--- config.mk ---
export PLATFORM = asap7
export DESIGN_NAME = axis_to_axi4_burst_flat
export DESIGN_NICKNAME = d
export VERILOG_FILES = /design/src/rtl/axis_to_axi4_burst_pkg.sv /design/src/rtl/axi4_if.sv /design/src/rtl/axi4_stream_if.sv /design/src/rtl/axis_to_axi4_burst.sv /design/src/flat_wrapper.sv
export SDC_FILE = /design/constraint.sdc
export NUM_CORES = 1
export LEC_CHECK = 0
export BUFFER_PORTS_ARGS = -buffer_cell BUFx2_ASAP7_75t_R
export CORE_MARGIN = 1.2
export CORE_UTILIZATION = 40
export CORNER = WC
export CTS_CLUSTER_SIZE = 40
export DETAILED_ROUTE_END_ITERATION = 8
export GPL_ROUTABILITY_DRIVEN = 0
export PLACE_DENSITY = 0.82
export SETUP_SLACK_MARGIN = 20.0
export SLEW_MARGIN = 10
export SYNTH_ARGS = -nofsm -noshare
export SYNTH_HDL_FRONTEND = slang
export SYNTH_SLANG_ARGS = --single-unit
--- constraint.sdc ---
# times in ps, capacitances in fF
create_clock -name clk_i -period 1230 [get_ports clk_i]
set_clock_uncertainty 20 [all_clocks]
set_input_delay 123 -clock clk_i [delete_from_list [all_inputs] [get_ports clk_i]]
set_output_delay 123 -clock clk_i [all_outputs]
set_load 2 [all_outputs]
--- src/rtl/axis_to_axi4_burst_pkg.sv ---
// Shared types, AXI constants and the burst-length helper for the stream-to-AXI4 burst writer.
package axis_to_axi4_burst_pkg;

  typedef enum logic [2:0] {
    ST_IDLE = 3'd0,
    ST_AW   = 3'd1,
    ST_W    = 3'd2,
    ST_B    = 3'd3,
    ST_DROP = 3'd4
  } state_e;

  localparam int          AXI_MAX_BEATS  = 256;
  localparam int          AXI_4K         = 4096;
  localparam logic [1:0]  AXI_BURST_INCR = 2'b01;

  // Largest burst that fits the remaining packet, the AXI length limit and the current 4 KB page.
  function automatic logic [8:0] burst_len(input logic [11:0]  addr_lo,
                                           input logic [31:0]  beats_left,
                                           input int unsigned  log2_bytes);
    logic [12:0] room_b;
    logic [12:0] room_beats;
    logic [31:0] lim;
    room_b     = 13'(AXI_4K) - {1'b0, addr_lo};
    room_beats = room_b >> log2_bytes;
    lim        = beats_left;
    if (lim > 32'(AXI_MAX_BEATS)) lim = 32'(AXI_MAX_BEATS);
    if (lim > 32'(room_beats))    lim = 32'(room_beats);
    return 9'(lim);
  endfunction

endpackage

--- src/rtl/axi4_if.sv ---
// Full AXI4 memory-mapped bundle with master and slave views.
interface axi4_if #(
  parameter int ADDR_WIDTH = 32,
  parameter int DATA_WIDTH = 64,
  parameter int ID_WIDTH   = 1
);
  logic [ID_WIDTH-1:0]     awid;
  logic [ADDR_WIDTH-1:0]   awaddr;
  logic [7:0]              awlen;
  logic [2:0]              awsize;
  logic [1:0]              awburst;
  logic                    awlock;
  logic [3:0]              awcache;
  logic [2:0]              awprot;
  logic [3:0]              awqos;
  logic                    awvalid;
  logic                    awready;
  logic [DATA_WIDTH-1:0]   wdata;
  logic [DATA_WIDTH/8-1:0] wstrb;
  logic                    wlast;
  logic                    wvalid;
  logic                    wready;
  logic [ID_WIDTH-1:0]     bid;
  logic [1:0]              bresp;
  logic                    bvalid;
  logic                    bready;
  logic [ID_WIDTH-1:0]     arid;
  logic [ADDR_WIDTH-1:0]   araddr;
  logic [7:0]              arlen;
  logic [2:0]              arsize;
  logic [1:0]              arburst;
  logic                    arlock;
  logic [3:0]              arcache;
  logic [2:0]              arprot;
  logic [3:0]              arqos;
  logic                    arvalid;
  logic                    arready;
  logic [ID_WIDTH-1:0]     rid;
  logic [DATA_WIDTH-1:0]   rdata;
  logic [1:0]              rresp;
  logic                    rlast;
  logic                    rvalid;
  logic                    rready;

  modport master (
    output awid, awaddr, awlen, awsize, awburst, awlock, awcache, awprot, awqos, awvalid,
    input  awready,
    output wdata, wstrb, wlast, wvalid,
    input  wready,
    input  bid, bresp, bvalid,
    output bready,
    output arid, araddr, arlen, arsize, arburst, arlock, arcache, arprot, arqos, arvalid,
    input  arready,
    input  rid, rdata, rresp, rlast, rvalid,
    output rready
  );
  modport slave (
    input  awid, awaddr, awlen, awsize, awburst, awlock, awcache, awprot, awqos, awvalid,
    output awready,
    input  wdata, wstrb, wlast, wvalid,
    output wready,
    output bid, bresp, bvalid,
    input  bready,
    input  arid, araddr, arlen, arsize, arburst, arlock, arcache, arprot, arqos, arvalid,
    output arready,
    output rid, rdata, rresp, rlast, rvalid,
    input  rready
  );
endinterface

--- src/rtl/axi4_stream_if.sv ---
// AXI4-Stream bundle; the writer consumes it through the slave modport.
interface axi4_stream_if #(
  parameter int DATA_WIDTH = 64
);
  logic                    tvalid;
  logic                    tready;
  logic [DATA_WIDTH-1:0]   tdata;
  logic [DATA_WIDTH/8-1:0] tkeep;
  logic                    tlast;
  logic                    tuser;
  logic                    tid;
  logic                    tdest;

  modport master (output tvalid, tdata, tkeep, tlast, tuser, tid, tdest, input tready);
  modport slave  (input tvalid, tdata, tkeep, tlast, tuser, tid, tdest, output tready);
endinterface

--- src/rtl/axis_to_axi4_burst.sv ---
// Write-only DMA: stores one stream packet at a time to memory as 4 KB-safe INCR bursts,
// with one burst outstanding and the W channel passed straight through from the stream.
module axis_to_axi4_burst
  import axis_to_axi4_burst_pkg::*;
#(
  parameter int DATA_WIDTH     = 64,
  parameter int ADDR_WIDTH     = 32,
  parameter int MAX_PKT_SIZE_B = 9600,
  parameter int ID_WIDTH       = 1
) (
  input  logic                                  clk_i,
  input  logic                                  rst_i,
  input  logic [$clog2(MAX_PKT_SIZE_B+1)-1:0]   pkt_size_i,
  input  logic [ADDR_WIDTH-1:0]                 addr_i,
  axi4_stream_if.slave                          pkt_i,
  axi4_if.master                                burst_o
);

  localparam int BYTES  = DATA_WIDTH / 8;
  localparam int LOG2B  = $clog2(BYTES);
  localparam int SIZE_W = $clog2(MAX_PKT_SIZE_B + 1);
  localparam int BL_W   = (SIZE_W > 9) ? SIZE_W : 9;
  localparam int REM_W  = (LOG2B > 0) ? LOG2B : 1;

  state_e                state_q, state_d;
  logic [ADDR_WIDTH-1:0] addr_q, addr_d;
  logic [BL_W-1:0]       beats_left_q, beats_left_d;
  logic [8:0]            len_q, len_d;
  logic [8:0]            beat_cnt_q, beat_cnt_d;
  logic [REM_W-1:0]      rem_q, rem_d;
  logic                  awvalid_q, awvalid_d;

  logic [SIZE_W:0]       size_round;
  logic [BL_W-1:0]       beats_total;
  logic [BL_W-1:0]       beats_next;
  logic [ADDR_WIDTH-1:0] addr_next;
  logic                  last_in_burst;
  logic                  last_in_pkt;
  logic                  w_fire;
  logic [BYTES-1:0]      strb_last;

  assign size_round    = {1'b0, pkt_size_i} + (SIZE_W+1)'(BYTES - 1);
  assign beats_total   = BL_W'(size_round >> LOG2B);
  assign addr_next     = addr_q + (ADDR_WIDTH'(len_q) << LOG2B);
  assign beats_next    = beats_left_q - BL_W'(len_q);
  assign last_in_burst = (beat_cnt_q == (len_q - 9'd1));
  // beats_left still counts the current burst until its B arrives.
  assign last_in_pkt   = last_in_burst && (beats_left_q == BL_W'(len_q));
  assign w_fire        = (state_q == ST_W) && pkt_i.tvalid && burst_o.wready;
  assign strb_last     = (BYTES'(1) << rem_q) - BYTES'(1);

  always_comb begin
    state_d      = state_q;
    addr_d       = addr_q;
    beats_left_d = beats_left_q;
    len_d        = len_q;
    beat_cnt_d   = beat_cnt_q;
    rem_d        = rem_q;
    awvalid_d    = awvalid_q;
    case (state_q)
      ST_IDLE: begin
        if (pkt_i.tvalid) begin
          addr_d       = addr_i;
          beats_left_d = beats_total;
          rem_d        = REM_W'(pkt_size_i & SIZE_W'(BYTES - 1));
          beat_cnt_d   = '0;
          if (pkt_size_i == '0) begin
            state_d = ST_DROP;
          end else begin
            len_d     = burst_len(addr_i[11:0], 32'(beats_total), LOG2B);
            state_d   = ST_AW;
            awvalid_d = 1'b1;
          end
        end
      end
      ST_AW: begin
        if (burst_o.awready) begin
          awvalid_d = 1'b0;
          state_d   = ST_W;
        end
      end
      ST_W: begin
        if (w_fire) begin
          if (last_in_burst) begin
            beat_cnt_d = '0;
            state_d    = ST_B;
          end else begin
            beat_cnt_d = beat_cnt_q + 9'd1;
          end
        end
      end
      ST_B: begin
        if (burst_o.bvalid) begin
          addr_d       = addr_next;
          beats_left_d = beats_next;
          if (beats_next != '0) begin
            len_d     = burst_len(addr_next[11:0], 32'(beats_next), LOG2B);
            state_d   = ST_AW;
            awvalid_d = 1'b1;
          end else begin
            state_d = ST_IDLE;
          end
        end
      end
      ST_DROP: begin
        if (pkt_i.tvalid && pkt_i.tlast) state_d = ST_IDLE;
      end
      default: state_d = ST_IDLE;
    endcase
  end

  always_ff @(posedge clk_i or negedge rst_i) begin
    if (!rst_i) begin
      state_q      <= ST_IDLE;
      addr_q       <= '0;
      beats_left_q <= '0;
      len_q        <= '0;
      beat_cnt_q   <= '0;
      rem_q        <= '0;
      awvalid_q    <= 1'b0;
    end else begin
      state_q      <= state_d;
      addr_q       <= addr_d;
      beats_left_q <= beats_left_d;
      len_q        <= len_d;
      beat_cnt_q   <= beat_cnt_d;
      rem_q        <= rem_d;
      awvalid_q    <= awvalid_d;
    end
  end

  assign pkt_i.tready    = (state_q == ST_DROP) || ((state_q == ST_W) && burst_o.wready);

  assign burst_o.awid    = ID_WIDTH'(0);
  assign burst_o.awaddr  = addr_q;
  assign burst_o.awlen   = 8'(len_q - 9'd1);
  assign burst_o.awsize  = 3'(LOG2B);
  assign burst_o.awburst = AXI_BURST_INCR;
  assign burst_o.awlock  = 1'b0;
  assign burst_o.awcache = 4'd0;
  assign burst_o.awprot  = 3'd0;
  assign burst_o.awqos   = 4'd0;
  assign burst_o.awvalid = awvalid_q;

  assign burst_o.wvalid  = (state_q == ST_W) && pkt_i.tvalid;
  assign burst_o.wdata   = pkt_i.tdata;
  assign burst_o.wlast   = (state_q == ST_W) && last_in_burst;
  assign burst_o.wstrb   = (last_in_pkt && (rem_q != '0)) ? strb_last : '1;
  assign burst_o.bready  = (state_q == ST_B);

  // Read side is never used.
  assign burst_o.arid    = ID_WIDTH'(0);
  assign burst_o.araddr  = '0;
  assign burst_o.arlen   = 8'd0;
  assign burst_o.arsize  = 3'd0;
  assign burst_o.arburst = AXI_BURST_INCR;
  assign burst_o.arlock  = 1'b0;
  assign burst_o.arcache = 4'd0;
  assign burst_o.arprot  = 3'd0;
  assign burst_o.arqos   = 4'd0;
  assign burst_o.arvalid = 1'b0;
  assign burst_o.rready  = 1'b1;

  logic unused_inputs;
  assign unused_inputs = ^{pkt_i.tkeep, pkt_i.tuser, pkt_i.tid, pkt_i.tdest,
                           burst_o.bid, burst_o.bresp, burst_o.arready,
                           burst_o.rid, burst_o.rdata, burst_o.rresp,
                           burst_o.rlast, burst_o.rvalid};

endmodule

--- src/flat_wrapper.sv ---
// flat-port wrapper written by rule: the top's interface ports become plain ports
module axis_to_axi4_burst_flat import axis_to_axi4_burst_pkg::*;
#(
  parameter int DATA_WIDTH     = 64,
  parameter int ADDR_WIDTH     = 32,
  parameter int MAX_PKT_SIZE_B = 9600,
  parameter int ID_WIDTH       = 1
)
  (clk_i, rst_i, pkt_size_i, addr_i, pkt_i_tvalid, pkt_i_tdata, pkt_i_tkeep, pkt_i_tlast, pkt_i_tuser, pkt_i_tid, pkt_i_tdest, pkt_i_tready, burst_o_awid, burst_o_awaddr, burst_o_awlen, burst_o_awsize, burst_o_awburst, burst_o_awlock, burst_o_awcache, burst_o_awprot, burst_o_awqos, burst_o_awvalid, burst_o_awready, burst_o_wdata, burst_o_wstrb, burst_o_wlast, burst_o_wvalid, burst_o_wready, burst_o_bid, burst_o_bresp, burst_o_bvalid, burst_o_bready, burst_o_arid, burst_o_araddr, burst_o_arlen, burst_o_arsize, burst_o_arburst, burst_o_arlock, burst_o_arcache, burst_o_arprot, burst_o_arqos, burst_o_arvalid, burst_o_arready, burst_o_rid, burst_o_rdata, burst_o_rresp, burst_o_rlast, burst_o_rvalid, burst_o_rready);
  axi4_stream_if #(.DATA_WIDTH(DATA_WIDTH)) pkt_i_i ();
  axi4_if #(.ADDR_WIDTH(ADDR_WIDTH), .DATA_WIDTH(DATA_WIDTH), .ID_WIDTH(ID_WIDTH)) burst_o_i ();
  input  logic clk_i;
  input  logic rst_i;
  input  logic [$clog2(MAX_PKT_SIZE_B+1)-1:0] pkt_size_i;
  input  logic [ADDR_WIDTH-1:0] addr_i;
  input wire logic [$bits(pkt_i_i.tvalid)-1:0] pkt_i_tvalid;
  input wire logic [$bits(pkt_i_i.tdata)-1:0] pkt_i_tdata;
  input wire logic [$bits(pkt_i_i.tkeep)-1:0] pkt_i_tkeep;
  input wire logic [$bits(pkt_i_i.tlast)-1:0] pkt_i_tlast;
  input wire logic [$bits(pkt_i_i.tuser)-1:0] pkt_i_tuser;
  input wire logic [$bits(pkt_i_i.tid)-1:0] pkt_i_tid;
  input wire logic [$bits(pkt_i_i.tdest)-1:0] pkt_i_tdest;
  output wire logic [$bits(pkt_i_i.tready)-1:0] pkt_i_tready;
  output wire logic [$bits(burst_o_i.awid)-1:0] burst_o_awid;
  output wire logic [$bits(burst_o_i.awaddr)-1:0] burst_o_awaddr;
  output wire logic [$bits(burst_o_i.awlen)-1:0] burst_o_awlen;
  output wire logic [$bits(burst_o_i.awsize)-1:0] burst_o_awsize;
  output wire logic [$bits(burst_o_i.awburst)-1:0] burst_o_awburst;
  output wire logic [$bits(burst_o_i.awlock)-1:0] burst_o_awlock;
  output wire logic [$bits(burst_o_i.awcache)-1:0] burst_o_awcache;
  output wire logic [$bits(burst_o_i.awprot)-1:0] burst_o_awprot;
  output wire logic [$bits(burst_o_i.awqos)-1:0] burst_o_awqos;
  output wire logic [$bits(burst_o_i.awvalid)-1:0] burst_o_awvalid;
  input wire logic [$bits(burst_o_i.awready)-1:0] burst_o_awready;
  output wire logic [$bits(burst_o_i.wdata)-1:0] burst_o_wdata;
  output wire logic [$bits(burst_o_i.wstrb)-1:0] burst_o_wstrb;
  output wire logic [$bits(burst_o_i.wlast)-1:0] burst_o_wlast;
  output wire logic [$bits(burst_o_i.wvalid)-1:0] burst_o_wvalid;
  input wire logic [$bits(burst_o_i.wready)-1:0] burst_o_wready;
  input wire logic [$bits(burst_o_i.bid)-1:0] burst_o_bid;
  input wire logic [$bits(burst_o_i.bresp)-1:0] burst_o_bresp;
  input wire logic [$bits(burst_o_i.bvalid)-1:0] burst_o_bvalid;
  output wire logic [$bits(burst_o_i.bready)-1:0] burst_o_bready;
  output wire logic [$bits(burst_o_i.arid)-1:0] burst_o_arid;
  output wire logic [$bits(burst_o_i.araddr)-1:0] burst_o_araddr;
  output wire logic [$bits(burst_o_i.arlen)-1:0] burst_o_arlen;
  output wire logic [$bits(burst_o_i.arsize)-1:0] burst_o_arsize;
  output wire logic [$bits(burst_o_i.arburst)-1:0] burst_o_arburst;
  output wire logic [$bits(burst_o_i.arlock)-1:0] burst_o_arlock;
  output wire logic [$bits(burst_o_i.arcache)-1:0] burst_o_arcache;
  output wire logic [$bits(burst_o_i.arprot)-1:0] burst_o_arprot;
  output wire logic [$bits(burst_o_i.arqos)-1:0] burst_o_arqos;
  output wire logic [$bits(burst_o_i.arvalid)-1:0] burst_o_arvalid;
  input wire logic [$bits(burst_o_i.arready)-1:0] burst_o_arready;
  input wire logic [$bits(burst_o_i.rid)-1:0] burst_o_rid;
  input wire logic [$bits(burst_o_i.rdata)-1:0] burst_o_rdata;
  input wire logic [$bits(burst_o_i.rresp)-1:0] burst_o_rresp;
  input wire logic [$bits(burst_o_i.rlast)-1:0] burst_o_rlast;
  input wire logic [$bits(burst_o_i.rvalid)-1:0] burst_o_rvalid;
  output wire logic [$bits(burst_o_i.rready)-1:0] burst_o_rready;
  assign pkt_i_i.tvalid = pkt_i_tvalid;
  assign pkt_i_i.tdata = pkt_i_tdata;
  assign pkt_i_i.tkeep = pkt_i_tkeep;
  assign pkt_i_i.tlast = pkt_i_tlast;
  assign pkt_i_i.tuser = pkt_i_tuser;
  assign pkt_i_i.tid = pkt_i_tid;
  assign pkt_i_i.tdest = pkt_i_tdest;
  assign pkt_i_tready = pkt_i_i.tready;
  assign burst_o_awid = burst_o_i.awid;
  assign burst_o_awaddr = burst_o_i.awaddr;
  assign burst_o_awlen = burst_o_i.awlen;
  assign burst_o_awsize = burst_o_i.awsize;
  assign burst_o_awburst = burst_o_i.awburst;
  assign burst_o_awlock = burst_o_i.awlock;
  assign burst_o_awcache = burst_o_i.awcache;
  assign burst_o_awprot = burst_o_i.awprot;
  assign burst_o_awqos = burst_o_i.awqos;
  assign burst_o_awvalid = burst_o_i.awvalid;
  assign burst_o_i.awready = burst_o_awready;
  assign burst_o_wdata = burst_o_i.wdata;
  assign burst_o_wstrb = burst_o_i.wstrb;
  assign burst_o_wlast = burst_o_i.wlast;
  assign burst_o_wvalid = burst_o_i.wvalid;
  assign burst_o_i.wready = burst_o_wready;
  assign burst_o_i.bid = burst_o_bid;
  assign burst_o_i.bresp = burst_o_bresp;
  assign burst_o_i.bvalid = burst_o_bvalid;
  assign burst_o_bready = burst_o_i.bready;
  assign burst_o_arid = burst_o_i.arid;
  assign burst_o_araddr = burst_o_i.araddr;
  assign burst_o_arlen = burst_o_i.arlen;
  assign burst_o_arsize = burst_o_i.arsize;
  assign burst_o_arburst = burst_o_i.arburst;
  assign burst_o_arlock = burst_o_i.arlock;
  assign burst_o_arcache = burst_o_i.arcache;
  assign burst_o_arprot = burst_o_i.arprot;
  assign burst_o_arqos = burst_o_i.arqos;
  assign burst_o_arvalid = burst_o_i.arvalid;
  assign burst_o_i.arready = burst_o_arready;
  assign burst_o_i.rid = burst_o_rid;
  assign burst_o_i.rdata = burst_o_rdata;
  assign burst_o_i.rresp = burst_o_rresp;
  assign burst_o_i.rlast = burst_o_rlast;
  assign burst_o_i.rvalid = burst_o_rvalid;
  assign burst_o_rready = burst_o_i.rready;
  axis_to_axi4_burst #(.DATA_WIDTH(DATA_WIDTH), .ADDR_WIDTH(ADDR_WIDTH), .MAX_PKT_SIZE_B(MAX_PKT_SIZE_B), .ID_WIDTH(ID_WIDTH)) u_core (.clk_i(clk_i), .rst_i(rst_i), .pkt_size_i(pkt_size_i), .addr_i(addr_i), .pkt_i(pkt_i_i), .burst_o(burst_o_i));
endmodule
--- asap7_excerpts/config.mk ---
# From asap7/config.mk (excerpt)
# A value set with ?= is a default, which the design's own settings replace.
export DONT_USE_CELLS          = *x1p*_ASAP7* *xp*_ASAP7*
export DONT_USE_CELLS          += SDF* ICG*
export IO_PLACER_H             ?= M4
export IO_PLACER_V             ?= M5
export PLACE_DENSITY ?= 0.60
export MIN_ROUTING_LAYER       ?= M2
export MIN_CLK_ROUTING_LAYER   ?= M4
export MAX_ROUTING_LAYER       ?= M7
--- asap7_excerpts/tech.lef ---
# From asap7/lef/asap7_tech_1x_201209.lef (excerpt)
LAYER M2
  TYPE ROUTING ;
  DIRECTION HORIZONTAL ;
  WIDTH 0.018 ;
  PITCH 0.045 0.036 ;
END M2
LAYER M3
  TYPE ROUTING ;
  DIRECTION VERTICAL ;
  PITCH 0.036 ;
  WIDTH 0.018 ;
END M3
LAYER M4
  TYPE ROUTING ;
  DIRECTION HORIZONTAL ;
  PITCH 0.048 ;
  WIDTH 0.024 ;
END M4
LAYER M5
  TYPE ROUTING ;
  DIRECTION VERTICAL ;
  PITCH 0.048 ;
  WIDTH 0.024 ;
END M5
LAYER M6
  TYPE ROUTING ;
  DIRECTION HORIZONTAL ;
  PITCH 0.064 ;
  WIDTH 0.032 ;
END M6
LAYER M7
  TYPE ROUTING ;
  DIRECTION VERTICAL ;
  PITCH 0.064 ;
  WIDTH 0.032 ;
  TYPE ROUTING ;
  DIRECTION VERTICAL ;
END M7
# From asap7/lef/asap7sc7p5t_28_R_1x_220121a.lef (excerpt)
SITE asap7sc7p5t
  CLASS CORE ;
  SIZE 0.054 BY 0.270 ;
END asap7sc7p5t
--- asap7_excerpts/setRC.tcl ---
# From asap7/setRC.tcl (excerpt)
# Resistance in kohm and capacitance in fF, per um of wire. Final timing uses extracted values instead.
set_layer_rc -layer M2 -resistance 4.62311E-02 -capacitance 1.84542E-01
set_layer_rc -layer M3 -resistance 3.63251E-02 -capacitance 1.53955E-01
set_layer_rc -layer M4 -resistance 2.03083E-02 -capacitance 1.89434E-01
set_layer_rc -layer M5 -resistance 1.93005E-02 -capacitance 1.71593E-01
set_layer_rc -layer M6 -resistance 1.18619E-02 -capacitance 1.76146E-01
set_layer_rc -layer M7 -resistance 1.25311E-02 -capacitance 1.47030E-01
set_wire_rc -signal -resistance 3.23151E-02 -capacitance 1.73323E-01
set_wire_rc -clock -resistance 5.13971E-02 -capacitance 1.44549E-01
--- asap7_excerpts/cells.lib ---
/* Parts of the Liberty data used for synthesis and timing (excerpt, values as in the source). It
   holds, for a selection of cell families, the type with the most instances after synthesis of run
   1. It also covers part of the worst setup path after synthesis of run 1. Some of that path's arcs
   have their delay table, in full. Of an arc's conditions, only those that set its delay on the
   path are kept. Units and nominal conditions, the same in each file, are given once. Everything
   else is left out. */
/* asap7/lib/NLDM/asap7sc7p5t_AO_RVT_SS_nldm_211120.lib.gz */
library (asap7sc7p5t_AO_RVT_SS_nldm_211120) {
  delay_model : table_lookup;
  capacitive_load_unit (1,ff);
  leakage_power_unit : "1pW";
  time_unit : "1ps";
  voltage_unit : "1V";
  nom_temperature : 100;
  nom_voltage : 0.63;
  operating_conditions (PVT_0P63V_100C) {
    process : 1;
    temperature : 100;
    voltage : 0.63;
  }
  cell (AO21x1_ASAP7_75t_R) {
    area : 0.08748;
    leakage_power () {
      value : 1595.57;
    }
    pin (Y) {
      direction : output;
      function : "(A1 * A2) + (B)";
    }
    pin (A1) {
      direction : input;
      capacitance : 0.514506;
    }
    pin (A2) {
      direction : input;
      capacitance : 0.528252;
    }
    pin (B) {
      direction : input;
      capacitance : 0.529141;
    }
  }
}
/* asap7/lib/NLDM/asap7sc7p5t_INVBUF_RVT_SS_nldm_220122.lib.gz */
library (asap7sc7p5t_INVBUF_RVT_SS_nldm_211120) {
  cell (BUFx2_ASAP7_75t_R) {
    area : 0.0729;
    leakage_power () {
      value : 1885.9;
    }
    pin (Y) {
      direction : output;
      function : "A";
    }
    pin (A) {
      direction : input;
      capacitance : 0.5065;
    }
  }
  cell (INVx1_ASAP7_75t_R) {
    area : 0.04374;
    leakage_power () {
      value : 707.158;
    }
    pin (Y) {
      direction : output;
      function : "!A";
    }
    pin (A) {
      direction : input;
      capacitance : 0.578766;
    }
  }
}
/* asap7/lib/NLDM/asap7sc7p5t_SEQ_RVT_SS_nldm_220123.lib */
library (asap7sc7p5t_SEQ_RVT_SS_nldm_220123) {
  lu_table_template (delay_template_7x7) {
    variable_1 : input_net_transition;
    variable_2 : total_output_net_capacitance;
  }
  cell (DFFASRHQNx1_ASAP7_75t_R) {
    area : 0.37908;
    pin (QN) {
      direction : output;
      function : "IQN";
      timing () {
        related_pin : "CLK";
        timing_sense : non_unate;
        timing_type : rising_edge;
        cell_fall (delay_template_7x7) {
          index_1 ("5, 10, 20, 40, 80, 160, 320");
          index_2 ("0.72, 1.44, 2.88, 5.76, 11.52, 23.04, 46.08");
          values ( \
            "80.3453, 89.6984, 103.894, 124.444, 157.11, 215.258, 327.35", \
            "82.1774, 91.5516, 105.75, 126.286, 158.988, 217.08, 329.112", \
            "85.879, 95.2297, 109.433, 129.978, 162.66, 220.817, 332.963", \
            "92.7843, 102.134, 116.347, 136.878, 169.595, 227.733, 339.94", \
            "103.8, 113.186, 127.4, 147.952, 180.674, 238.76, 350.848", \
            "119.48, 128.851, 143.06, 163.615, 196.357, 254.443, 366.515", \
            "141.763, 151.05, 165.217, 185.76, 218.484, 276.574, 388.898" \
          );
        }
      }
    }
    pin (CLK) {
      direction : input;
      capacitance : 0.433982;
    }
    pin (D) {
      direction : input;
      capacitance : 0.527811;
    }
    pin (RESETN) {
      direction : input;
      capacitance : 0.704025;
    }
    pin (SETN) {
      direction : input;
      capacitance : 1.02641;
    }
    ff (IQN,IQNN) {
      clear : "!SETN";
      clocked_on : "CLK";
      next_state : "!D";
      preset : "!RESETN";
    }
  }
}
/* asap7/lib/NLDM/asap7sc7p5t_SIMPLE_RVT_SS_nldm_211120.lib.gz */
library (asap7sc7p5t_SIMPLE_RVT_SS_nldm_211120) {
  lu_table_template (delay_template_7x7_x1) {
    variable_1 : input_net_transition;
    variable_2 : total_output_net_capacitance;
  }
  cell (FAx1_ASAP7_75t_R) {
    area : 0.20412;
    pin (CON) {
      direction : output;
      function : "(!A * !B) + (!A * !CI) + (!B * !CI)";
      timing () {
        related_pin : "CI";
        timing_sense : negative_unate;
        timing_type : combinational;
        when : "(A * !B)";
        cell_fall (delay_template_7x7_x1) {
          index_1 ("5, 10, 20, 40, 80, 160, 320");
          index_2 ("0.72, 1.44, 2.88, 5.76, 11.52, 23.04, 46.08");
          values ( \
            "19.9923, 26.496, 39.2845, 64.6904, 115.389, 216.713, 419.268", \
            "21.6189, 28.1491, 41.0496, 66.4891, 117.19, 218.527, 421.116", \
            "24.8813, 31.3667, 44.2687, 69.6948, 120.448, 221.717, 424.262", \
            "31.6799, 38.2585, 50.8605, 76.6521, 127.26, 228.32, 430.818", \
            "41.8858, 50.4605, 65.0699, 90.5809, 140.909, 242.211, 444.273", \
            "55.2905, 67.4817, 86.9333, 118.223, 169.359, 269.178, 472.387", \
            "73.302, 89.2543, 116.497, 158.788, 222.967, 325.665, 527.558" \
          );
        }
      }
    }
    pin (SN) {
      direction : output;
      function : "(A * B * !CI) + (A * !B * CI) + (!A * B * CI) + (!A * !B * !CI)";
    }
    pin (A) {
      direction : input;
      capacitance : 1.68142;
    }
    pin (B) {
      direction : input;
      capacitance : 1.83977;
    }
    pin (CI) {
      direction : input;
      capacitance : 1.3961;
    }
  }
  cell (OR3x1_ASAP7_75t_R) {
    area : 0.08748;
    pin (Y) {
      direction : output;
      function : "(A) + (B) + (C)";
      timing () {
        related_pin : "C";
        timing_sense : positive_unate;
        timing_type : combinational;
        cell_fall (delay_template_7x7_x1) {
          index_1 ("5, 10, 20, 40, 80, 160, 320");
          index_2 ("0.72, 1.44, 2.88, 5.76, 11.52, 23.04, 46.08");
          values ( \
            "43.1336, 48.6578, 57.6897, 73.1781, 101.795, 157.706, 269.092", \
            "44.2832, 49.8127, 58.8612, 74.3498, 102.966, 158.86, 270.26", \
            "46.2898, 51.8108, 60.8392, 76.32, 104.954, 160.882, 272.265", \
            "49.9615, 55.4759, 64.4735, 79.9924, 108.598, 164.506, 275.89", \
            "55.8616, 61.5917, 70.8082, 86.4769, 115.17, 171.063, 282.463", \
            "63.9555, 70.0792, 79.7669, 95.8531, 124.937, 181.136, 292.48", \
            "75.9836, 82.5547, 92.858, 109.67, 139.301, 195.703, 307.468" \
          );
        }
      }
    }
    pin (A) {
      direction : input;
      capacitance : 0.549179;
    }
    pin (B) {
      direction : input;
      capacitance : 0.510903;
    }
    pin (C) {
      direction : input;
      capacitance : 0.511424;
    }
  }
}
=== Word level (Yosys, flattened, before mapping) ===
Cells that the tools add are included.
Widths: inputs -> output; s select.

* Bits in registers: 71
* Bits of input ports: 201
* Output and inout bits: 195
* Logic and storage cells: 96

* Add/subtract/negate cells: 8
* Order comparisons: 4
* Equal/unequal tests: 14
* Shifts and indexed selects: 1
* Mux-type cells: 41
* Reduce and logical (&&, ||, !) cells: 21

{| class="wikitable"
|+ Operators by type and width
! cell !! count
|-
| $mux 32 || 8
|-
| $mux 9 || 9
|-
| $gt 32x10->1 || 2
|-
| $pmux 32 s2 || 1
|-
| $mux 14 || 3
|-
| $pmux 9 s2 || 2
|-
| $add 32x12->32 || 1
|-
| $pmux 14 s2 || 1
|-
| $sub 13x12->13 const A || 2
|-
| $mux 3 || 7
|-
| $add 14x3->15 const B || 1
|-
| $pmux 3 s5 || 1
|-
| $eq 14x9->1 || 1
|-
| $gt 14x9->1 const B || 1
|-
| $logic_not 14->1 || 1
|-
| $reduce_bool 14->1 || 1
|-
| $sub 14x9->14 || 1
|-
| $gt 12x9->1 const B || 1
|-
| $mux 12 || 1
|-
| $reduce_and 6->1 || 2
|-
| $add 9x1->9 const B || 1
|-
| $eq 9x9->1 || 1
|-
| $sub 9x1->9 const B || 1
|-
| $mux 8 || 1
|-
| 17 further kinds || 38
|}

=== Depth between registers and ports, before layout ===
Gate-level depths: netlist of run 1.

* Word-level depth: 11
* Mapped depth: 26
* Gate-level depth less buffers: 25

=== Least setup slack after synthesis of run 1 ===
No wires, ideal clock.

* Path type: register to register
* From: reg u_core.len_q[0]
* To: reg u_core.addr_q[30] (netlist: u_core.burst_o.awaddr[30])
* Setup time: 34.8 ps
* Arrival: 1227.5 ps
* Data required time: 1175.2 ps
* Path slack: -52.3 ps
* Stages on the path, launching flop included: 27
* Buffers on the path: 1
* Clock period less this slack: 1282.3 ps
* Cells stage by stage: DFFASRHQNx1 > BUFx6f > NOR2x1 > FAx1 > INVx1 > FAx1 > INVx1 > FAx1 > MAJx2 > MAJx2 > MAJx2 > MAJx2 > INVx1 > FAx1 > OR4x1 > OR3x1 > OR2x2 > OR3x1 > OR2x2 > OR3x1 > OR2x2 > OR3x1 > OR3x1 > OR3x1 > NOR2x1 > AO32x1 > AO21x1

* Word-level cells in the longest chain between the ends: 3

{| class="wikitable"
|+ RTL lines
! element !! RTL line !! RTL
|-
| start, declared || axis_to_axi4_burst.sv:28 || <nowiki>logic [8:0] len_q, len_d;</nowiki>
|-
| start signal, assigned || axis_to_axi4_burst.sv:125 || <nowiki>len_q <= len_d;</nowiki>
|-
| $add 32x12->32 || axis_to_axi4_burst.sv:44 || <nowiki>assign addr_next = addr_q + (ADDR_WIDTH'(len_q) << LOG2B);</nowiki>
|-
| $mux 32 || axis_to_axi4_burst.sv:93 || <nowiki>if (burst_o.bvalid) begin</nowiki>
|-
| $pmux 32 s2 || axis_to_axi4_burst.sv:60 || <nowiki>case (state_q)</nowiki>
|-
| end signal, assigned || axis_to_axi4_burst.sv:123 || <nowiki>addr_q <= addr_d;</nowiki>
|-
| end, declared || axis_to_axi4_burst.sv:26 || <nowiki>logic [ADDR_WIDTH-1:0] addr_q, addr_d;</nowiki>
|}

No other way between the ends. The select of a mux whose other input is x is not followed.
A chain may end at the register's enable or synchronous reset.

=== Worst setup path in the final report of run 1 ===
* From: reg u_core.addr_q[3] (netlist: u_core.burst_o.awaddr[3])
* To: reg u_core.addr_q[31] (netlist: u_core.burst_o.awaddr[31])

* Word-level cells in the longest chain between the ends: 3

{| class="wikitable"
|+ RTL lines
! element !! RTL line
|-
| $add 32x12->32 || axis_to_axi4_burst.sv:44
|-
| $mux 32 || axis_to_axi4_burst.sv:93
|-
| $pmux 32 s2 || axis_to_axi4_burst.sv:60
|}

No other way between the ends. The select of a mux whose other input is x is not followed.

=== Use of the excerpt's cells after synthesis of run 1 ===
{| class="wikitable"
|+ Cells by type
! cell !! count !! area (µm²)
|-
| BUFx2 || 168 || 12.247
|-
| INVx1 || 92 || 4.024
|-
| AO21x1 || 76 || 6.648
|-
| DFFASRHQNx1 || 71 || 26.915
|-
| OR3x1 || 29 || 2.537
|-
| FAx1 || 5 || 1.021
|-
| other types (42) || 498 || 58.859
|-
| total || 939 || 112.251
|}

=== Slew, load and delay along the worst setup path after synthesis of run 1 ===
No wires, ideal clock.

* Path type: register to register
* Clock arrival at the launching flip-flop: 0.0 ps

{| class="wikitable"
|+ Arcs
! cell !! pins !! edges !! input slew (ps) !! fanout !! output load (fF) !! cell delay (ps) !! output arrival (ps)
|-
| DFFASRHQNx1 || CLK to QN || rise to fall || 0.0 || 2 || 3.12 || 103.7 || 103.7
|-
| BUFx6f || A to Y || fall to fall || 62.3 || 10 || 7.02 || 46.2 || 149.9
|-
| NOR2x1 || A to Y || fall to rise || 20.9 || 2 || 2.20 || 28.3 || 178.2
|-
| FAx1 || CI to CON || rise to fall || 50.8 || 1 || 0.58 || 33.0 || 211.2
|-
| INVx1 || A to Y || fall to rise || 37.9 || 1 || 1.39 || 25.7 || 236.9
|-
| FAx1 || CI to CON || rise to fall || 30.2 || 2 || 1.46 || 35.1 || 271.9
|-
| INVx1 || A to Y || fall to rise || 55.5 || 1 || 1.39 || 29.9 || 301.8
|-
| FAx1 || CI to CON || rise to fall || 35.3 || 2 || 1.65 || 38.5 || 340.3
|-
| MAJx2 || C to Y || fall to fall || 55.9 || 1 || 0.88 || 52.3 || 392.6
|-
| MAJx2 || C to Y || fall to fall || 17.7 || 2 || 1.78 || 46.2 || 438.8
|-
| MAJx2 || C to Y || fall to fall || 21.9 || 1 || 0.88 || 44.0 || 482.8
|-
| MAJx2 || C to Y || fall to fall || 17.6 || 1 || 0.58 || 41.6 || 524.4
|-
| (+3 left out) || n/a || n/a || n/a || n/a || n/a || n/a || n/a
|-
| OR3x1 || C to Y || fall to fall || 41.7 || 4 || 2.10 || 59.9 || 726.6
|-
| OR2x2 || B to Y || fall to fall || 33.2 || 3 || 1.62 || 43.5 || 770.1
|-
| OR3x1 || C to Y || fall to fall || 19.2 || 3 || 1.59 || 52.6 || 822.7
|-
| OR2x2 || B to Y || fall to fall || 28.2 || 4 || 2.57 || 45.4 || 868.2
|-
| OR3x1 || C to Y || fall to fall || 23.6 || 3 || 1.59 || 53.4 || 921.6
|-
| OR2x2 || B to Y || fall to fall || 28.3 || 3 || 1.62 || 42.0 || 963.7
|-
| OR3x1 || C to Y || fall to fall || 18.9 || 5 || 3.07 || 61.7 || 1025.3
|-
| OR3x1 || C to Y || fall to fall || 42.0 || 4 || 2.57 || 62.9 || 1088.2
|-
| OR3x1 || C to Y || fall to fall || 37.6 || 3 || 1.97 || 58.3 || 1146.5
|-
| NOR2x1 || B to Y || fall to rise || 31.9 || 2 || 0.85 || 19.9 || 1166.4
|-
| AO32x1 || B1 to Y || rise to rise || 25.0 || 1 || 0.53 || 37.7 || 1204.1
|-
| AO21x1 || B to Y || rise to rise || 19.4 || 1 || 0.53 || 23.5 || 1227.5
|}

* Arrival: 1227.5 ps
* Data required time: 1175.2 ps
* Path slack: -52.3 ps

==> results of run 1 <==
## synthesized netlist by cell type (all sizes together)
cell type  count  area, um^2
NAND3          3      0.4811
OA222          6       1.050
OA21          14       1.429
XNOR2         48       7.742
OA22           3      0.4374
NOR2          47       4.112
OAI22          1      0.1458
FA             5       1.021
AOI221         8       1.633
AOI211         1      0.1750
AND4          13       1.327
AND2          49       4.345
AND3          39       3.426
OA211         14       1.633
INV           94       4.170
TIEHI          1     0.04374
OR5            5      0.5832
TIELO          1     0.04374
AO21          76       6.648
AOI22          2      0.2916
OR2           21       1.837
MAJ           14       1.837
AO32          35       4.082
NOR3           3      0.4811
AO31           2      0.4666
AOI21         13       1.516
BUF          179       13.47
DFFASRHQN     71       26.91
AO222          3      0.5249
OR3           29       2.537
XOR2          28       4.491
AO211          3      0.6998
AND5           5      0.9331
AO221         19       2.770
OR4           10       1.021
OAI21         17       1.983
NAND2         45       3.937
OA31           5       1.094
AO22           7      0.9185
## path summary, 6_finish.rpt
| kind | startpoint | endpoint | slack [ps] | cells past startpoint |
|---|---|---|---|---|
| min in group clk_i | pkt_size_i[2] | u_core.rem_q[2] | 39 | 2 |
| setup / recovery | u_core.burst_o.awaddr[3] | u_core.burst_o.awaddr[31] | 41 | 25 |
| max in group asynchronous | rst_i | u_core.rem_q[1] | 952 | 2 |
| hold / removal | rst_i | u_core.beat_cnt_q[1] | 31 | 1 |
| hold reg to reg | u_core.burst_o.awvalid | u_core.burst_o.awvalid | 63 | 1 |
| setup reg to reg | u_core.burst_o.awaddr[3] | u_core.burst_o.awaddr[31] | 41 | 25 |
## power by group through the flow
stage / Combinational (W) / Clock, W / Sequential [W]
CTS: 0.000488 / 0.0000386 / 0.000111
finish: 0.000494 / 0.0000382 / 0.000111
global placement: 0.000480 / 0 / 0.000111
floorplan: 0.000439 / 0 / 0.000103
global route: 0.000514 / 0.0000402 / 0.000113
detailed placement: 0.000486 / 0 / 0.000112
## cells in the final DEF (no fill, tap or decap), types with 45 or more instances in the layout
cell and n:
XNOR2x2 45, AO21x1 76, AND2x2 48, DFFASRHQNx1 71, TIELOx1 73, INVx1 90, NOR2x1 46, BUFx2 129
TIEHIx1 77, NAND2x1 45
## metal layers
| metal | up-vias | wire [um] | part of all wire |
|---|---|---|---|
| M2 | 4584 | 839 | 0.31 |
| M4 | 202 | 347 | 0.13 |
| M6 | 0 | 8 | 0.0030 |
| M5 | 34 | 150 | 0.056 |
| M1 | 3183 | - | - |
| M3 | 647 | 1327 | 0.50 |
| M7 | - | 0 | 0 |
## cell families after synthesis
group           count (synthesis)
xor+xnor                       76
buf+inv                       273
simple gates                  269
compound gates                229
flops                          71
other cells                     2
fa+ha+maj                      19
## registers in the layout, summed over array words and instances, names as in the netlist
signal	cells
u_core.len_q	9
u_core.rem_q	3
u_core.beats_left_q	14
u_core.burst_o.awvalid	1
u_core.state_q	3
u_core.burst_o.awaddr	32
u_core.beat_cnt_q	9
## worst max-delay path, stage by stage (launching register included)
cell and delay [ps]:
DFFASRHQNx1 112, NOR2x2 26, FAx1 29, INVx1 29
FAx1 38, INVx1 32, FAx1 43, MAJx2 53
MAJx2 43, MAJx2 41, MAJx2 43, INVx2 16
FAx1 32, OR4x1 69, OR3x1 51, OR2x2 43
OR3x1 53, OR2x2 42, OR3x1 50, OR2x2 44
OR3x1 49, OR3x1 52, OR3x1 58, NOR2x1 23
AO32x1 42, AO21x1 27
## metrics by stage
| stage | area, um^2 | setup TNS (ps) | hold slack (ps) |
|---|---|---|---|
| finish | 120.2 | 0 | 31.48 |
| global placement | 117.7 | 0 | 64.03 |
| floorplan | 118.8 | -68.18 | 61.08 |
| detailed placement | 117.7 | -5.162 | 64.14 |
| CTS | 119.6 | 0 | 35.78 |
| global route | 120.2 | 0 | 33.82 |
## what timing repair did
action                     CTS  global route
setup buffers                2             7
pin swaps                    4            15
gates resized for setup      0             1
setup endpoints to repair    2             4
hold buffers                 0             0
## cell type report
type	instances	share of cell area
clock buffer	11	0.01080
clock inverter	5	0.004004
inverter	94	0.03494
multi-input combinational	593	0.5631
sequential	71	0.2240
tap	122	0.02960
tie	150	0.05460
timing repair buffer	130	0.07899
==> flow_summary.yaml, run 1 <==
power:
  internal-power_w: 0.0003381
  pwr-share-clk: 0.059
  switchingPower_w: 0.0003034
  power.density_nw_per_um2: 5348
  ir_worst_vdd_v: 0.002064
  finalPower_w: 0.0006427
  switching_share: 0.4721
  power_frac_comb: 0.768
  seqPwrFrac: 0.172
  p_leak_nw: 1117
global_route:
  m4_usage: 0.02990
  grt_max_degree: 50
  m3_usage: 0.1801
  grt-busiest-layer: "M3"
  grt_pass1_wl_um: 4011
  m2_usage: 0.1751
  overflow: 0
  grt_use_total: 0.08534
  grt_pass1_vias: 7959
clock_network:
  numClockSinks: 71
  max-clock-path-buffers: 2
  cts-root-buf: "BUFx4"
  cts_made_buffers: 9
  clk_latency_ps: 97
  cts_tree: "built"
  h-tree-depth: 3
  clk_pin_slew_worst_paths_ps: 39
place:
  hpwl_um: 2158
  dp_slack_ps: -3.116
  port_buffers: 104
  dp_cells: 1151
floorplanning:
  die_y_um: 19.15
  floorplan.initialDensity: 0.4085
  die_area_um2: 366.8
  ios: 396
  fp.coreArea_um2: 274.8
  row_count: 61
  die_x_um: 19.15
critical_path:
  crit_fanout: 3
  critPathLaunchType: "flop"
  cp.required_ps: 1278
  cp.arrival_ps: 1237
  crit_type: "flop to flop"
  endpoint_kind: "flop"
synthesis:
  synth_fa_ha_area_frac: 0.02546
  netlist_instances: 939
  synth_compound_gate_area_share: 0.2450
  synthDistinctLibCells: 48
  synth.avg_cell_area_um2: 0.1195
  synthesis.area_um2: 112.3
  yosys.area_share.simple: 0.2229
  seq_area_frac_synth: 0.2398
  synth_comb_area_leader: "compound AO/OA/AOI/OAI gates"
  ys_warn_count: 1
  synth_seq_cells: 71
  synthXorXnorAreaFrac: 0.1090
routing:
  vias: 8650
  drt_iter0_markers: 217
  drc_errors: 0
  wl_per_cell_um: 2.272
  firstDrtPassIters: 4
  ant_nets: 0
  wirelength_um: 2672
  routed_via_density: 7.355
cells_and_area:
  final_util: 0.4373
  fillCellCount: 1384
  diodes: 0
  regArea_um2: 26.91
  fin_cells: 1176
  multiInputGateArea_um2: 67.67
  drive_gt1_frac: 0.3425
  nets: 1255
  area_growth_pct: 7.053
timing:
  slew_headroom: 0.2053
  slew_viol_final: 0
  rsz0062_at_grt: "yes"
  max_freq_mhz: 840.9
  hold_viol: 0
  setup_slack_ps: 40.80
  finalSetupViolCount: 0
  finalCritPeriodShare: 0.9668
  worst_slew_pin_slew_ps: 254.3
  min_period_ps: 1189
job:
  maxCapViolations: 0
outcome:
  status: "finished, final reports clean"
min_path:
  hold_path.class: "input port to async pin"
Power figures use the tool's default switching activity.
==> inputs of run 2 (changes only) <==
--- a/config.mk
+++ b/config.mk
@@ -5,14 +5,14 @@
 export SDC_FILE = /design/constraint.sdc
 export NUM_CORES = 1
 export LEC_CHECK = 0
-export BUFFER_PORTS_ARGS = -buffer_cell BUFx2_ASAP7_75t_R
 export CORE_MARGIN = 1.2
-export CORE_UTILIZATION = 40
+export CORE_UTILIZATION = 30
 export CORNER = WC
 export CTS_CLUSTER_SIZE = 40
 export DETAILED_ROUTE_END_ITERATION = 8
+export DONT_BUFFER_PORTS = 1
 export GPL_ROUTABILITY_DRIVEN = 0
-export PLACE_DENSITY = 0.82
+export PLACE_DENSITY = 0.58
 export SETUP_SLACK_MARGIN = 20.0
 export SLEW_MARGIN = 10
 export SYNTH_ARGS = -nofsm -noshare
==> flow_summary.yaml, run 2 (same netlist as run 1, synthesis figures left out) <==
critical_path:
  critPathLaunchType: "flop"
  crit_type: "flop to flop"
  cp.arrival_ps: 1241
  crit_fanout: 3
  cp.required_ps: 1278
  endpoint_kind: "flop"
timing:
  slew_headroom: 0.2470
  finalSetupViolCount: 0
  final.setup.tns_ps: 0
  rsz0062_at_grt: "yes"
  hold_ws_ps: 10.86
  max_freq_mhz: 838.6
  setup_slack_ps: 37.50
  worst_slew_pin_slew_ps: 241.0
  hold_viol: 0
  slew_viol_final: 0
  min_period_ps: 1192
  finalCritPeriodShare: 0.9695
global_route:
  grt_pass1_vias: 7419
  m3_usage: 0.1402
  overflow: 0
  m2_usage: 0.1519
  grt_use_total: 0.07264
  m4_usage: 0.03177
  grt_pass1_wl_um: 4307
  grt-busiest-layer: "M2"
  grt_max_degree: 72
cells_and_area:
  diodes: 0
  finalInstanceArea_um2: 113.8
  nets: 1159
  layout_common_cells: "INVx1, TIEHIx1, AO21x1"
  final_common_cell: "INVx1"
  multiInputGateArea_um2: 67.67
  largest_reg_flops: 32
  regArea_um2: 26.91
  final_util: 0.3078
  drive_gt1_frac: 0.2759
  fillCellCount: 1793
  area_growth_pct: 1.351
power:
  power.density_nw_per_um2: 5517
  p_leak_nw: 1010
  ir_worst_vdd_v: 0.001529
min_path:
  hold_path.class: "input port to flop"
clock_network:
  h-tree-depth: 3
  clk_latency_ps: 96
  clk_pin_slew_worst_paths_ps: 37
  cts_tree: "built"
  max-clock-path-buffers: 2
  numClockSinks: 71
  cts_made_buffers: 9
  cts-root-buf: "BUFx4"
routing:
  wl_per_cell_um: 2.682
  firstDrtPassIters: 4
  routed_via_density: 7.704
  vias: 8467
  drc_errors: 0
  drt_iter0_markers: 210
  wirelength_um: 2948
  ant_nets: 0
place:
  placed_area_um2: 111.0
  dp_slack_ps: -2.301
  port_buffers: 0
  hpwl_um: 2352
outcome:
  status: "finished, final reports clean"
floorplanning:
  die_y_um: 21.74
  ios: 396
  row_count: 71
  floorplan.initialDensity: 0.3037
  fp.coreArea_um2: 369.6
  die_area_um2: 472.8
  die_x_um: 21.74
job:
  maxCapViolations: 0
-- run 2: cell count changes in the layout (fill, tap and decap cells not counted) --
cell   previous run  this run
BUFx2           129        34
BUFx3             1         0
BUFx8             1         3
INVx3             0         1
INVx4             3         2
INVx5             3         0
-- run 2: layer usage --
layer	routed length [um]	part of all wire	up-vias
M2	1032	0.35	4599
M3	1378	0.47	599
M5	192	0.065	34
M4	337	0.11	244
M7	0	0	-
M1	-	-	2991
M6	8	0.0027	0
-- run 2: repair_timing --
action | CTS | global route
setup buffers | 4 | 5
endpoints found under the hold margin | 71 | 3
setup endpoints to repair | 2 | 3
pin swaps | 7 | 13
hold buffers | 1 | 3
-- run 2: worst paths after layout --
path                                               start                        end  slack (ps)  cells after the start
worst min register to register    u_core.burst_o.awvalid     u_core.burst_o.awvalid          64                      1
worst max-delay path            u_core.burst_o.awaddr[3]  u_core.burst_o.awaddr[31]          38                     25
min in group asynchronous                          rst_i       u_core.beat_cnt_q[4]          17                      1
worst max register to register  u_core.burst_o.awaddr[3]  u_core.burst_o.awaddr[31]          38                     25
max in group asynchronous                          rst_i  u_core.burst_o.awaddr[20]        1102                      1
worst min-delay path                           addr_i[3]   u_core.burst_o.awaddr[3]          11                      2
-- run 2: final cells by class --
cell class / count / share of cell area
clock buffers: 13 / 0.01358
clock inverters: 2 / 0.001410
inverters: 94 / 0.03691
multi-input cells: 593 / 0.5948
flip-flops and latches: 71 / 0.2366
well taps: 142 / 0.03640
tie cells: 150 / 0.05767
repair buffers: 34 / 0.02268
-- run 2: worst max-delay path: stages, from the launching register on --
cell         delay, ps
DFFASRHQNx1        112
NOR2x2              29
FAx1                30
INVx1               27
FAx1                34
INVx1               32
FAx1                49
MAJx2               55
MAJx2               43
MAJx2               42
MAJx2               44
INVx2               17
FAx1                33
OR4x1               68
OR3x1               52
OR2x2               43
OR3x1               51
OR2x2               44
OR3x1               50
OR2x2               42
OR3x1               47
OR3x1               51
OR3x1               58
NOR2x1              23
AO32x1              38
AO21x1              26
-- run 2: report_power, final --
group / total [W] / switching (W) / leakage, nW / internal (W)
logic: 0.000478 / 0.000251 / 820 / 0.000227
registers: 0.000111 / 0.0000289 / 161 / 0.0000821
clock network: 0.0000383 / 0.0000198 / 29.1 / 0.0000184
-- run 2: through the flow --
stage | cells | power (W)
floorplan | 1087 | 0.0005417
global placement | 1071 | 0.0005819
detailed placement | 1071 | 0.0005829
CTS | 1091 | 0.0006255
global route | 1099 | 0.0006539
finish | 1099 | 0.0006276
==> inputs of run 3 (changes only) <==
--- a/config.mk
+++ b/config.mk
@@ -5,6 +5,8 @@
 export SDC_FILE = /design/constraint.sdc
 export NUM_CORES = 1
 export LEC_CHECK = 0
+export ABC_AREA = 1
+export ABC_CLOCK_PERIOD_IN_PS = 1230
 export CORE_MARGIN = 1.2
 export CORE_UTILIZATION = 30
 export CORNER = WC
==> flow_summary.yaml, run 3 <==
clock_network:
  numClockSinks: 71
  clk_pin_slew_worst_paths_ps: 37
  max-clock-path-buffers: 2
  h-tree-depth: 3
  cts_made_buffers: 9
  cts_tree: "built"
  cts-root-buf: "BUFx4"
  clk_latency_ps: 95
cells_and_area:
  layout_common_cells: "INVx1, NAND2x1, NOR2x1"
  fillCellCount: 1907
  final_common_cell: "INVx1"
  diodes: 0
  fin_cells: 1258
  area_growth_pct: 2.235
  largest_reg_flops: 32
  drive_gt1_frac: 0.1969
  regArea_um2: 26.91
  multiInputGateArea_um2: 72.35
  nets: 1315
synthesis:
  synth_top_area_share: 0.2230
  synth_seq_cells: 71
  synth.avg_cell_area_um2: 0.1121
  synth.area.top_cells: "DFFASRHQNx1, BUFx2, NAND2x1"
  seq_area_frac_synth: 0.2230
  netlist_instances: 1077
  yosys.area.top_type: "DFFASRHQNx1"
  ys_warn_count: 1
  synthDistinctLibCells: 43
  synth_ff_type: "DFFASRHQNx1"
  synthTopCellsByCount: "INVx1, BUFx2, NAND2x1, NOR2x1, AOI21x1"
  async_flop_share: 1.000
  synth_most_common_cell: "INVx1"
  synthesis.area_um2: 120.7
timing:
  rsz0062_at_grt: "yes"
  hold_viol: 0
  slew_headroom: 0.1900
  worst_slew_pin_slew_ps: 259.2
  max_freq_mhz: 828.8
  final.setup.tns_ps: 0
  finalCritPeriodShare: 0.9810
  min_period_ps: 1207
  slew_viol_final: 0
  finalSetupViolCount: 0
  setup_slack_ps: 23.41
min_path:
  hold_path.class: "input port to flop"
global_route:
  grt_pass1_wl_um: 4457
  grt_use_total: 0.07030
  grt_pass1_vias: 7935
  grt_max_degree: 72
  overflow: 0
floorplanning:
  ios: 396
  fp.coreArea_um2: 393.8
  die_y_um: 22.46
  floorplan.initialDensity: 0.3064
  row_count: 73
  die_x_um: 22.46
  die_area_um2: 504.3
routing:
  route.m3.wl_um: 1322
  m2_length_um: 1040
  wirelength_um: 2962
  firstDrtPassIters: 4
  drc_errors: 0
  wl_m4_um: 415
  drt_iter0_markers: 180
  vias: 8508
  routed_via_density: 6.763
  wl_per_cell_um: 2.355
  ant_nets: 0
outcome:
  status: "finished, final reports clean"
place:
  dp_slack_ps: -9.419
  port_buffers: 0
  dp_cells: 1223
  hpwl_um: 2427
critical_path:
  endpoint_kind: "flop"
  crit_type: "flop to flop"
  cp.required_ps: 1277
  crit_top_cell: "NOR2x1"
  crit_fanout: 3
  critPathLaunchType: "flop"
  slowest_stage: "DFFASRHQNx1"
  critPathMaxStageDelay_ps: 107
  cp.arrival_ps: 1254
job:
  maxCapViolations: 0
power:
  power.density_nw_per_um2: 5591
  p_leak_nw: 1084
  ir_worst_vdd_v: 0.001784
  finalPower_w: 0.0006898
[run 3: cell count changes after synthesis, moves of 31 or more]
cell	before	now
AO21x1	76	29
NOR2x1	47	96
XOR2x2	28	59
AOI21x1	13	75
INVx1	92	169
NAND2x1	45	128
XNOR2x2	45	8
[run 3: final timing paths]
kind | start | endpoint | slack, ps | cells after the start
worst max-delay path | u_core.len_q[0] | u_core.burst_o.awaddr[30] | 23 | 33
worst min-delay path | pkt_size_i[2] | u_core.rem_q[2] | 8 | 1
worst max register to register | u_core.len_q[0] | u_core.burst_o.awaddr[30] | 23 | 33
worst min register to register | u_core.state_q[0] | u_core.state_q[0] | 82 | 1
max in group asynchronous | rst_i | u_core.burst_o.awaddr[11] | 1106 | 1
min in group asynchronous | rst_i | u_core.burst_o.awaddr[25] | 22 | 1
[run 3: layer usage]
metal	track usage	vias up	part of all wire
M1	-	3164	-
M4	0.04431	205	0.14
M7	0	-	0
M2	0.1436	4606	0.35
M3	0.1329	491	0.45
M5	0.02304	40	0.056
M6	0.003674	2	0.0054
[run 3: per-stage QoR]
step,area [um^2],hold WS (ps),util
after floorplan,127.3,74.75,-
after global placement,120.0,77.14,0.3047
after detailed placement,120.0,77.17,0.3047
after CTS,122.9,5.073,0.3121
after global routing,123.4,0.2297,0.3133
final,123.4,8.124,0.3133
[run 3: layout make-up]
cell class              instances  share of cell area
inverters                     178             0.06559
repair buffers                 48             0.02943
tie cells                     150             0.05318
well taps                     146             0.03451
clock inverters                 2            0.001418
multi-input cells             651              0.5864
clock buffers                  12             0.01134
flip-flops and latches         71              0.2182
[run 3: logic make-up (layout without fill, tap and decap cells)]
logic type / Yosys count / in the layout / synth area share
fa+ha+maj: 6 / 6 / 0.009545
xor+xnor: 71 / 71 / 0.09484
buf+inv: 353 / 240 / 0.1787
simple gates: 366 / 366 / 0.2894
compound gates: 208 / 208 / 0.2038
other cells: 2 / 150 / 0.0007249
flops: 71 / 71 / 0.2230
[run 3: critical path: cells and delay by family, from the launching register on]
kind | cells | cell delay [ps]
fa+ha+maj | 4 | 216
flops | 1 | 107
compound gates | 4 | 116
simple gates | 21 | 606
buf+inv | 4 | 109
[run 3: power by group]
part / internal (W) / total [W] / switching (W)
clock: 0.0000169 / 0.0000372 / 0.0000202
sequential: 0.0000854 / 0.000113 / 0.0000276
combinational: 0.000215 / 0.000539 / 0.000324
total: 0.000317 / 0.000690 / 0.000371
[run 3: what timing repair did]
item,in CTS,in global routing
setup buffers,14,6
endpoints found under the setup margin,3,6
pin swaps,16,15
hold buffers,2,0
hold endpoints to repair,72,0
